==> config.mk <==
export PLATFORM = asap7
export DESIGN_NAME = memory_request_unit
export DESIGN_NICKNAME = d
export VERILOG_FILES = /design/src/rtl/memory_request_unit.sv
export SDC_FILE = /design/constraint.sdc
export NUM_CORES = 1
export LEC_CHECK = 0
export BUFFER_PORTS_ARGS = -buffer_cell BUFx4_ASAP7_75t_R
export CAP_MARGIN = 20
export CORE_MARGIN = 1.5
export CORE_UTILIZATION = 56
export CORNER = TC
export CTS_CLUSTER_SIZE = 16
export DETAILED_ROUTE_END_ITERATION = 10
export PLACE_DENSITY = 0.87
export RECOVER_POWER = 100
export SYNTH_ARGS = -nofsm -noshare
export SYNTH_HDL_FRONTEND = slang
export SYNTH_SLANG_ARGS = --single-unit
==> constraint.sdc <==
# times in ps, capacitances in fF
create_clock -name CLK -period 310 [get_ports CLK]
set_input_delay 15.5 -clock CLK [delete_from_list [all_inputs] [get_ports CLK]]
set_output_delay 15.5 -clock CLK [all_outputs]
set_load 3 [all_outputs]
==> src/rtl/memory_request_unit.sv <==
// memory_request_unit
//   Sequences the memory traffic of one instruction in the single-cycle
//   datapath. Each instruction gets one fetch, then at most one data access.
//   The unit latches HALT, flags a fetch that carries both a read and a write
//   request, and stops with a watchdog error if an awaited hit never arrives.
//
//   Ports
//     CLK, RST      clock; synchronous active-high reset
//     ihit, dhit    instruction / data access complete (memory controller)
//     dR_REQ        current instruction reads data memory
//     dW_REQ        current instruction writes data memory
//     halt          current instruction is HALT
//     imemREN       instruction read enable
//     dmemREN       data read enable
//     dmemWEN       data write enable
//     pc_en         pulse: PC advances at the next edge
//     wb_en         pulse: register-file write may commit this cycle
//     halted        sticky: HALT retired or watchdog expired
//     err_both      sticky: read and write requested together at ihit
//     err_timeout   sticky: watchdog expired
//     dacc_count    completed data accesses, saturating
//
//   state  | meaning
//   FETCH  | instruction read in flight, waiting for ihit
//   DATA   | data read or write in flight, waiting for dhit
//   HALTED | stopped after HALT or watchdog expiry; only RST leaves
module memory_request_unit #(
    parameter int TIMEOUT = 1024,
    parameter int CNT_W   = 16
) (
    input  logic             CLK,
    input  logic             RST,
    input  logic             ihit,
    input  logic             dhit,
    input  logic             dR_REQ,
    input  logic             dW_REQ,
    input  logic             halt,
    output logic             imemREN,
    output logic             dmemREN,
    output logic             dmemWEN,
    output logic             pc_en,
    output logic             wb_en,
    output logic             halted,
    output logic             err_both,
    output logic             err_timeout,
    output logic [CNT_W-1:0] dacc_count
);

    localparam bit          WD_ON   = (TIMEOUT != 0);
    localparam int          WD_W    = (TIMEOUT > 1) ? $clog2(TIMEOUT) : 1;
    localparam logic [WD_W-1:0] WD_LAST = WD_ON ? WD_W'(TIMEOUT - 1) : '0;

    typedef enum logic [1:0] {
        FETCH  = 2'd0,
        DATA   = 2'd1,
        HALTED = 2'd2
    } state_t;

    state_t            state, state_nxt;
    logic              rd_q, rd_nxt;
    logic              wr_q, wr_nxt;
    logic [WD_W-1:0]   wd_cnt, wd_nxt;
    logic [CNT_W-1:0]  dacc_q, dacc_nxt;
    logic              err_both_q, err_both_nxt;
    logic              err_to_q, err_to_nxt;
    logic              awaited_hit;
    logic              wd_expire;
    logic              imem_ren, dmem_ren, dmem_wen, retire;

    always_ff @(posedge CLK) begin
        if (RST) begin
            state      <= FETCH;
            rd_q       <= 1'b0;
            wr_q       <= 1'b0;
            wd_cnt     <= '0;
            dacc_q     <= '0;
            err_both_q <= 1'b0;
            err_to_q   <= 1'b0;
        end else begin
            state      <= state_nxt;
            rd_q       <= rd_nxt;
            wr_q       <= wr_nxt;
            wd_cnt     <= wd_nxt;
            dacc_q     <= dacc_nxt;
            err_both_q <= err_both_nxt;
            err_to_q   <= err_to_nxt;
        end
    end

    always_comb begin
        state_nxt    = state;
        rd_nxt       = rd_q;
        wr_nxt       = wr_q;
        dacc_nxt     = dacc_q;
        err_both_nxt = err_both_q;
        err_to_nxt   = err_to_q;
        imem_ren     = 1'b0;
        dmem_ren     = 1'b0;
        dmem_wen     = 1'b0;
        retire       = 1'b0;

        // Only the hit the current state is waiting for counts; the other
        // one is ignored, including by the watchdog.
        case (state)
            FETCH:   awaited_hit = ihit;
            DATA:    awaited_hit = dhit;
            default: awaited_hit = 1'b0;
        endcase

        // A hit arriving in the expiring cycle wins over the timeout.
        wd_expire = WD_ON && (state != HALTED) && !awaited_hit && (wd_cnt == WD_LAST);

        case (state)
            FETCH: begin
                imem_ren = 1'b1;
                if (ihit) begin
                    if (halt) begin
                        state_nxt = HALTED;
                    end else if (dR_REQ || dW_REQ) begin
                        rd_nxt    = dR_REQ & ~dW_REQ;
                        wr_nxt    = dW_REQ;
                        state_nxt = DATA;
                        if (dR_REQ && dW_REQ) err_both_nxt = 1'b1;
                    end else begin
                        retire = 1'b1;
                    end
                end else if (wd_expire) begin
                    err_to_nxt = 1'b1;
                    state_nxt  = HALTED;
                end
            end
            DATA: begin
                dmem_ren = rd_q;
                dmem_wen = wr_q;
                if (dhit) begin
                    retire    = 1'b1;
                    state_nxt = FETCH;
                    if (dacc_q != '1) dacc_nxt = dacc_q + 1'b1;
                end else if (wd_expire) begin
                    err_to_nxt = 1'b1;
                    state_nxt  = HALTED;
                end
            end
            default: begin
                state_nxt = HALTED;
            end
        endcase

        if (!WD_ON || (state == HALTED) || awaited_hit || (state_nxt != state))
            wd_nxt = '0;
        else
            wd_nxt = wd_cnt + 1'b1;
    end

    // Every output, registered or not, is forced low while RST is held.
    assign imemREN     = imem_ren & ~RST;
    assign dmemREN     = dmem_ren & ~RST;
    assign dmemWEN     = dmem_wen & ~RST;
    assign pc_en       = retire & ~RST;
    assign wb_en       = retire & ~RST;
    assign halted      = (state == HALTED) & ~RST;
    assign err_both    = err_both_q & ~RST;
    assign err_timeout = err_to_q & ~RST;
    assign dacc_count  = RST ? '0 : dacc_q;

endmodule
---- After elaboration in Yosys (flattened, before gate mapping) ----
Index checks and enable logic that the tools add are counted.
W data, S select, Z words.
storage, ports and cells
  bits in registers ....................... 32
  bits of input ports ..................... 7
  word-level logic and storage cells ...... 62
operators by class
  eq/ne operators ......................... 8
  mux-type cells .......................... 20
  add/subtract/negate cells ............... 2
  bitwise operators ....................... 11
  reduce and logical (&&, ||, !) cells .... 14
operators with widths
  kind                     count
  $add A16 B1 Y16 const B  1
  $mux W16                 1
  $ne A16 B16 Y1 const B   1
  $add A10 B1 Y10 const B  1
  $eq A10 B10 Y1 const B   1
  $mux W1                  10
  $mux W2                  5
  $and A1 B1 Y1            8
  $ne A2 B2 Y1 const B     3
  $pmux W1 S2              3
  $reduce_and A3 Y1        2
  $reduce_and A5 Y1        1
  $pmux W2 S2              1
  $reduce_and A4 Y1        1
  $logic_and A1 B1 Y1      3
  $logic_or A1 B1 Y1       3
  $not A1 Y1               3
  $eq A2 B1 Y1 const B     1
  $eq A2 B2 Y1 const B     1
  $logic_not A2 Y1         1
  $ne A2 B2 Y1             1
  $reduce_bool A2 Y1       1
  $reduce_or A2 Y1         1
  $logic_not A1 Y1         1

---- Depth between registers and ports, before layout ----
Gate-level depths: netlist (run 1).
  depth after elaboration ................. 11
  gate-level depth with buffers ........... 7

---- Worst setup path before layout (run 1) ----
No wires, ideal clock.
  path kind ............................... reg2reg
  from .................................... register wd_cnt[0]
  to ...................................... register state[1]
  library setup time ...................... 18.6 ps
  setup slack ............................. 15.2 ps
  cell stages (with the launch flop) ...... 6
  period minus slack after synthesis ...... 294.8 ps
  data arrival time ....................... 276.2 ps
  cell sequence ........................... DFFHQNx1 -> OR5x1 -> OR5x1 -> OR5x1 -> AOI22x1 -> OA21x2
between the ends
  word-level cells in the longest chain between the ends .. 5
  elaborated cells on any way between the ends .. 6
  those cells by class .................... eq/ne: 1; mux: 4; reduce/logical: 1
ends and longest elaborated chain
  element                     line      RTL
  start, declared             62        logic [WD_W-1:0] wd_cnt, wd_nxt;
  start signal, assigned      83        wd_cnt <= wd_nxt;
  $eq A10 B10 Y1 (*)          111       wd_expire = WD_ON && (state != HALTED) && !awaited_hit && (wd_cnt == WD_LAST);
  $logic_and A1 B1 Y1 (*)     111
  $mux W2 (*)                 127, 139
  $mux W2 (on tied branches)  135, 116
  $pmux W2 S2 (*)             113       case (state)
  end signal, assigned        80        state <= state_nxt;
  end, declared               59        state_t state, state_nxt;
Mark *: on every way between the ends. The rest lies on a longest branch, timed or not.
A chain may end at the register's enable or synchronous reset.

---- Final worst setup path (run 1) ----
  from .................................... register wd_cnt[3]
  to ...................................... register wd_cnt[4]
between the ends
  word-level cells in the longest chain between the ends .. 8
  elaborated cells on any way between the ends .. 10
  those cells by class .................... add/sub: 1; eq/ne: 2; mux: 4; reduce/logical: 3
ends and longest elaborated chain
  element                     line      RTL
  $eq A10 B10 Y1              111
  $logic_and A1 B1 Y1         111
  $mux W2                     127, 139
  $mux W2 (on tied branches)  135, 116
  $pmux W2 S2                 113
  $ne A2 B2 Y1                149       if (!WD_ON || (state == HALTED) || awaited_hit || (state_nxt != state))
  $logic_or A1 B1 Y1          149
  $reduce_or A2 Y1 (no line)  --
Parallel ways exist; a longest one is shown, timed or not.

==> metrics, run 1 <==
R2R depth 5; Resized cells post-CTS 0; largest net degree at the start of global routing 28; Yosys cell types 27; clock power share 0.341; clock-pin slew on the worst setup and hold paths 33 ps; Logic pwr share 0.099; antenna fix cells 0; Tightest Hold Check Type input pin to flop; Final Max Tran Viols 0; post-synthesis register bit count 32; starting density of the core 0.591; Max rail drop VDD 0.00256 V; gp weighted congestion 0.505; status finished, final reports clean; final net count 232; Core Util, Final 0.726; M4 Wirelength 41 um; worst reg2reg path endpoint wd_cnt[4]; clock root buffer BUFx2; sequential area share after synthesis 0.389; WHS Endpoint dacc_q[15]; DR iter-0 viols 51; core area 40.6 um2; WL M2 164 um; CTS sink cnt 32; input/output buffers 30; hold wc startpoint RST; reg-to-reg slack, setup 23 ps; WL per Instance 1.67 um; Startpoint Class flop; hpwl dp 361 um; area share of the largest cell type after synthesis 0.389; r2r startpoint wd_cnt[3]; Max Used Layer M5; crit-path max FO 7; P&R area growth vs syn 22.7%; FP Rows 23; post-route setup TNS 0 ps; most frequent cell after synthesis DFFHQNx1; WHS Path Cells 2; vias in the first global route 1724; Die H 9.55 um; Syn Inst Count 183; Worst Tran Pin Value 84.6 ps; Reg power frac 0.560; multi-input combinational cell area 13.5 um2; layout cell share with drive strength beyond 1 0.381; vias 1821; Post-synth top flop DFFHQNx1; WP data arrival 336 ps; net switching power 0.0556 mW; Slew HR 0.736; FILL cells 212; dpl cell area 28.8 um2; Final Cycle Share 0.925; CTS buffer count 5; I/O pin count 31; Critical Path RT 360 ps; Die Area 91.1 um2; CTS tree built; DRT Pass-1 Iters 4; Pint 0.167 mW; aggregate global-route resource usage 0.0640; synth cell count leaders 32 x DFFHQNx1, 23 x NOR2x1, 12 x AND3x1; WL M3 237 um; LEAKAGE 28.7 nW; worst-skew pair later-pin latency 52 ps; vias per cell 6.69; FF+latch area 9.33 um2; Final ANT Viol Nets 0; pwr dens 7560 nW/um2; Period minus WS final 287 ps; Syn Area/Cell 0.131 um2; Crit. End Element flop; Total Wirelength 455 um; Die Wd 9.55 um; RSZ-0062 raised after global routing no; cell taking the most area after synthesis DFFHQNx1; Fin. Hold Viols 0; first-pass GRT wire length 752 um; Setup Skew 5.51 ps; Fmax 3.49 GHz; Syn. warnings 1; max_cap viols 0; Setup Crit Path Kind flop to flop; global route overflow 0; asr flop ratio synth 0; DR DRC count 0; # setup viols final 0; Post-Syn Area 24.0 um2; htree depth 2; Area contributors post-synth DFFHQNx1 39%, NOR2x1 8.4%, AND3x1 4.4%, NAND2x1 4.0%, OR5x1 3.9%; Syn Nets 190; Switching Fraction 0.250; Bufs on Longest Clock Path 2; final non-filler cell area 29.5 um2
repair_timing:
| item | 4_1_cts | 5_1_grt |
|---|---|---|
| hold buffers | 2 | 0 |
| setup buffers | 0 | 0 |
| endpoints found under the hold margin | 1 | 0 |
per-layer routing:
| layer | track usage | vias up |
|---|---|---|
| M1 | - | 725 |
| M2 | 0.124 | 970 |
| M3 | 0.141 | 107 |
| M4 | 0.0251 | 19 |
| M5 | 0.0180 | 0 |
| M6 | 0 | 0 |
| M7 | 0 | - |
placed cells by master, fill, tap and decap left out, types with 5 or more instances in the layout:
cell type | Yosys | layout
AND3x1 | 12 | 12
OR5x1 | 8 | 8
AND3x2 | 5 | 5
INVx1 | 11 | 11
NAND2x1 | 11 | 11
AND2x2 | 5 | 6
AO21x1 | 7 | 7
XOR2x2 | 5 | 5
BUFx4 | 0 | 30
OR3x1 | 8 | 9
OA21x2 | 6 | 6
BUFx2 | 8 | 16
OR2x2 | 7 | 7
DFFHQNx1 | 32 | 32
AND4x1 | 5 | 5
NOR2x1 | 23 | 23
OAI21x1 | 7 | 7
worst max-delay path: stages, from the launching register on:
cell and delay [ps]:
DFFHQNx1 64, OR5x1 54, OR5x1 57, OR3x1 50
AND2x2 37, AND3x2 21
power groups by stage:
| stage | Clock, mW | Combinational, mW | Sequential [mW] |
|---|---|---|---|
| 2_1_floorplan | 0 | 0.0155 | 0.130 |
| 3_3_place_gp | 0 | 0.0216 | 0.130 |
| 3_5_place_dp | 0 | 0.0219 | 0.130 |
| 4_1_cts | 0.0768 | 0.0224 | 0.125 |
| 5_1_grt | 0.0804 | 0.0230 | 0.125 |
| 6_report | 0.0759 | 0.0221 | 0.125 |
cells by family (layout without fill, tap and decap cells):
kind of cell / after synthesis / in the layout / share of synthesized area
compound gates: 31 / 31 / 0.143
buf+inv: 19 / 62 / 0.0443
simple gates: 94 / 94 / 0.377
flops: 32 / 32 / 0.389
xor+xnor: 7 / 7 / 0.0468
cell type report:
class	instances	area share
clock buffer	7	0.0218
clock inverter	1	0.00248
inverter	11	0.0163
multi-input combinational	132	0.459
sequential	32	0.317
tap	46	0.0455
timing repair buffer	43	0.138
stage by stage:
step	total power, mW	hold WS [ps]	worst slack (ps)	cells
detailed placement	0.152	55.7	28.5	262
global placement	0.152	55.2	37.9	262
finish	0.223	6.09	23.3	272
floorplan	0.146	25.5	15.2	183
CTS	0.224	2.33	27.1	272
global route	0.228	2.15	15.5	272
sequential cells by signal, summed over array words and instances (netlist names):
name,flops
err_to_q,1
wr_q,1
state,2
err_both_q,1
rd_q,1
wd_cnt,10
dacc_q,16
how the worst max path moves through the flow:
stage | from | endpoint | slack, ps | cells after the start
2_1_floorplan | wd_cnt[0] | state[1] | 15 | 5
3_3_place_gp | wd_cnt[1] | state[1] | 38 | 5
3_5_place_dp | wd_cnt[1] | state[1] | 28 | 5
4_1_cts | wd_cnt[1] | state[1] | 27 | 5
5_1_grt | wd_cnt[3] | wd_cnt[4] | 16 | 5
6_report | wd_cnt[3] | wd_cnt[4] | 23 | 5
Power figures use the tool's default switching activity.
==> run 2: changes to the inputs <==
Clock period 310 ps to 287 ps, I/O delays scaled along.
==> metrics, run 2 (synthesized netlist as in run 1, its figures left out) <==
status finished, final reports clean; WP data arrival 328 ps (-9 ps); Largest regs dacc_q x16, wd_cnt x10, state x2; WP buf/inv 0 (unchanged); R2R depth 5 (unchanged); input/output buffers 30 (unchanged); clock root buffer BUFx2; WL per Instance 1.71 um (+2.1%); total setup buffers inserted after CTS 0 (unchanged); max_cap viols 0 (unchanged); P&R area growth vs syn 24.3%; Largest register FFs 16 (unchanged); Tightest Hold Check Type input pin to flop; Bufs on Longest Clock Path 2 (unchanged); Period minus WS final 278 ps (-8.89 ps); Largest Register dacc_q; Die Wd 9.55 um (unchanged); placed cell count 268 (+2.3%); # setup viols final 0 (unchanged); M4 Wirelength 45 um (+9.8%); Setup Crit Path Kind flop to flop; antenna fix cells 0 (unchanged); clock power share 0.318 (-0.023); clock-pin slew on the worst setup and hold paths 29 ps (-4 ps); worst path cell trace OR5x1, OR5x1, OR3x2, AND2x2, AND3x2; Most common cell on crit path OR5x1; Startpoint Class flop; aggregate global-route resource usage 0.0665 (+0.00251); CTS tree built; CTS buffer count 5 (unchanged); WP depth 5 (unchanged); critical path's top delay family simple AND/OR/NAND/NOR gates; Worst Tran Pin Value 87.5 ps (+2.88 ps); Critical Path RT 337 ps (-23 ps); fin cells 278 (+2.2%); Pint 0.174 mW (+4.4%); Die H 9.55 um (unchanged); core area 40.6 um2 (unchanged); global route overflow 0 (unchanged); largest net degree at the start of global routing 28 (unchanged); slowest CP cell DFFHQNx1; Final Max Tran Viols 0 (unchanged); post-route setup TNS 0 ps (unchanged); Logic pwr share 0.105 (+0.006); vias 1823 (+0.11%); Crit. End Element flop; Total Wirelength 475 um (+4.4%); WHS Path Cells 2 (unchanged); LEAKAGE 29.4 nW (+2.7%); DRT Pass-1 Iters 4 (unchanged); r2r startpoint wd_cnt[3]; Reg power frac 0.577 (+0.017); CP peak stage delay 63 ps (about the same); vias per cell 6.56 (-2.1%); worst hold margin 7.39 ps (+1.31 ps); most frequent cells in the layout 32 x DFFHQNx1, 30 x BUFx4, 23 x NOR2x1; DR DRC count 0 (unchanged); worst reg2reg path endpoint wd_cnt[5]; starting density of the core 0.591 (unchanged); Final ANT Viol Nets 0 (unchanged); Switching Fraction 0.251 (+0.00153); WL M3 246 um (+3.8%); Fin. Hold Viols 0 (unchanged); pwr dens 7810 nW/um2 (+3.3%); RSZ-0062 raised after global routing no; hpwl dp 363 um (+0.53%); reg-to-reg slack, setup 9 ps (-14 ps); Final Cycle Share 0.968 (+0.0431); DR iter-0 viols 23 (-55%); first-pass GRT wire length 787 um (+4.7%); Fmax 3.60 GHz (+3.2%); WHS Endpoint dacc_q[15]; htree depth 2 (unchanged); CTS sink cnt 32 (unchanged); Slew HR 0.727 (-0.00901); final net count 238 (+2.6%); layout cell share with drive strength beyond 1 0.401 (+0.0203); FP Rows 23 (unchanged); WL M2 170 um (+3.7%); Max rail drop VDD 0.00271 V (+5.9%); vias in the first global route 1800 (+4.4%); Setup Skew 4.31 ps (-1.20 ps); Die Area 91.1 um2 (unchanged); most common cell after layout, fill and taps aside DFFHQNx1; I/O pin count 31 (unchanged); gp weighted congestion 0.509 (+0.71%); dpl cell area 29.3 um2 (+1.8%); crit-path max FO 7 (unchanged); worst-skew pair later-pin latency 51 ps (about the same); net switching power 0.0585 mW (+5.3%); hold wc startpoint RST; final non-filler cell area 29.8 um2 (+1.3%)
-- run 2: timing repair --
action	in CTS	in global routing
hold buffers	2	0
endpoints found under the hold margin	1	0
gates resized for setup	0	0
-- run 2: power groups by stage --
stage	sequential, mW	combinational, mW	clock [mW]
6_report	0.134	0.0244	0.0741
3_5_place_dp	0.140	0.0243	0
4_1_cts	0.134	0.0248	0.0743
2_1_floorplan	0.141	0.0167	0
5_1_grt	0.134	0.0253	0.0787
3_3_place_gp	0.140	0.0240	0
-- run 2: area by class of cell --
class	count	area [um2]
clock buffers	8	0.627
fillers	193	10.7
inverters	11	0.481
multi-input cells	132	13.5
flip-flops and latches	32	9.33
well taps	46	1.34
repair buffers	49	4.51
-- run 2: worst max-delay path by stage --
stage	slack (ps)	end	start
6_report	9	wd_cnt[5]	wd_cnt[3]
5_1_grt	4	wb_en	state[1]
4_1_cts	9	state[1]	wd_cnt[3]
3_5_place_dp	11	state[1]	wd_cnt[3]
3_3_place_gp	17	state[1]	wd_cnt[3]
2_1_floorplan	-3	state[1]	wd_cnt[0]
-- run 2: metrics by stage --
| stage | util | setup WS [ps] | total power, mW |
|---|---|---|---|
| final | 0.735 | 9.23 | 0.233 |
| after global routing | 0.735 | 3.79 | 0.238 |
| after CTS | 0.741 | 8.98 | 0.234 |
| after detailed placement | 0.722 | 11.1 | 0.165 |
| after global placement | 0.722 | 16.8 | 0.164 |
| after floorplan | - | -3.37 | 0.157 |
-- run 2: layer usage --
layer  track usage  vias to the layer above  share of wire
M1               -                      737              -
M2           0.132                      958           0.36
M3           0.146                      108           0.52
M4          0.0251                       20          0.095
M5          0.0180                        0          0.023
M6               0                        0              0
M7               0                        -              0
==> run 3: changes to the inputs <==
Settings changed: REMOVE_ABC_BUFFERS set to 1.
==> metrics, run 3 (synthesized netlist as in run 1, its figures left out) <==
Setup Skew 4.08 ps (-0.231 ps); PnR Total Power 0.232 mW (-0.26%); DR iter-0 viols 42 (+83%); RSZ-0062 raised after global routing no; CTS sink cnt 32 (unchanged); DR DRC count 0 (unchanged); clock root buffer BUFx2; Period minus WS final 275 ps (-2.51 ps); starting density of the core 0.591 (unchanged); Largest register FFs 16 (unchanged); Worst Tran Pin Value 82.6 ps (-4.93 ps); Die Wd 9.55 um (unchanged); Slew HR 0.742 (+0.0154); Total Wirelength 481 um (+1.3%); CTS tree built; final net count 238 (unchanged); Setup Crit Path Kind flop to flop; vias in the first global route 1739 (-3.4%); Largest regs dacc_q x16, wd_cnt x10, state x2; gp weighted congestion 0.518 (+1.7%); total setup buffers inserted after CTS 0 (unchanged); Startpoint Class flop; core area 40.6 um2 (unchanged); Critical Path RT 327 ps (-10 ps); Final Cycle Share 0.959 (-0.00874); max_cap viols 0 (unchanged); htree depth 2 (unchanged); Fmax 3.63 GHz (+0.91%); pwr dens 7790 nW/um2 (-0.31%); final non-filler cell area 29.8 um2 (about the same); status finished, final reports clean; input/output buffers 30 (unchanged); CTS buffer count 5 (unchanged); Crit. End Element flop; # setup viols final 0 (unchanged); Bufs on Longest Clock Path 2 (unchanged); layout cell share with drive strength beyond 1 0.405 (+0.00431); largest net degree at the start of global routing 28 (unchanged); most frequent cells in the layout 31 x DFFHQNx1, 30 x BUFx4, 23 x NOR2x1; WL per Instance 1.73 um (+1.3%); vias per cell 6.51 (-0.71%); P&R area growth vs syn 24.4% (about the same); vias 1810 (-0.71%); clock-pin slew on the worst setup and hold paths 29 ps (about the same); Die Area 91.1 um2 (unchanged); worst-skew pair later-pin latency 51 ps (about the same); global route overflow 0 (unchanged); I/O pin count 31 (unchanged); dpl cell area 29.3 um2 (unchanged); FP Rows 23 (unchanged); hpwl dp 371 um (+2.1%); CP peak stage delay 59 ps (-4 ps); placed cell count 268 (unchanged); most common cell after layout, fill and taps aside DFFHQNx1; Die H 9.55 um (unchanged); Most common cell on crit path OR4x1; antenna fix cells 0 (unchanged); post-route setup TNS 0 ps (unchanged); aggregate global-route resource usage 0.0684 (+0.00189); Largest Register dacc_q; WP data arrival 315 ps (-13 ps); Final Max Tran Viols 0 (unchanged); Tightest Hold Check Type input pin to flop; dpl ws 12.5 ps (+1.32 ps); Max rail drop VDD 0.00279 V (+3.1%); fin cells 278 (unchanged); worst setup margin 11.7 ps (+2.51 ps); worst hold margin 3.58 ps (-3.81 ps); Fin. Hold Viols 0 (unchanged); first-pass GRT wire length 790 um (+0.38%); crit-path max FO 3 (-4); DRT Pass-1 Iters 2 (-2); slowest CP cell DFFHQNx1; LEAKAGE 29.5 nW (+0.25%); worst path cell trace OR4x1, OR5x1, OR4x1, XOR2x2, AND2x2; Core Util, Final 0.736 (about the same); Final ANT Viol Nets 0 (unchanged)
[run 3: layout make-up]
cell class,count,area [um2]
Tap cell,46,1.34
Sequential cell,32,9.35
Clock buffer,8,0.627
Inverter,11,0.481
Timing Repair Buffer,49,4.51
Multi-Input combinational cell,132,13.5
Fill cell,209,10.7
[run 3: path summary, 6_finish.rpt]
path / startpoint / slack [ps] / depth (start not counted) / endpoint
min: RST / 4 / 2 / dacc_q[15]
max reg2reg: dacc_q[7] / 12 / 5 / dacc_q[13]
max: dacc_q[7] / 12 / 5 / dacc_q[13]
min reg2reg: wd_cnt[4] / 67 / 2 / wd_cnt[4]
[run 3: what timing repair did]
action | in CTS | in global routing
setup endpoints to repair | 0 | 2
hold buffers | 2 | 0
resized for setup | 0 | 1
endpoints found under the hold margin | 1 | 0
[run 3: metal layers]
| layer | global-route usage | vias up | wire (um) |
|---|---|---|---|
| M7 | 0 | - | 0 |
| M6 | 0 | 0 | 0 |
| M5 | 0.0161 | 0 | 12 |
| M4 | 0.0342 | 17 | 48 |
| M3 | 0.141 | 97 | 244 |
| M2 | 0.141 | 959 | 176 |
| M1 | - | 737 | - |
[run 3: report_power, final]
part           switching (mW)  total (mW)  internal [mW]
combinational          0.0138      0.0241         0.0103
clock                  0.0429      0.0736         0.0307
sequential            0.00135       0.135          0.133
total                  0.0581       0.232          0.174
[run 3: critical path, delay by kind of cell (launching register included)]
kind / cells / cell delay, ps
flops: 1 / 59
xor+xnor: 1 / 36
simple gates: 4 / 169
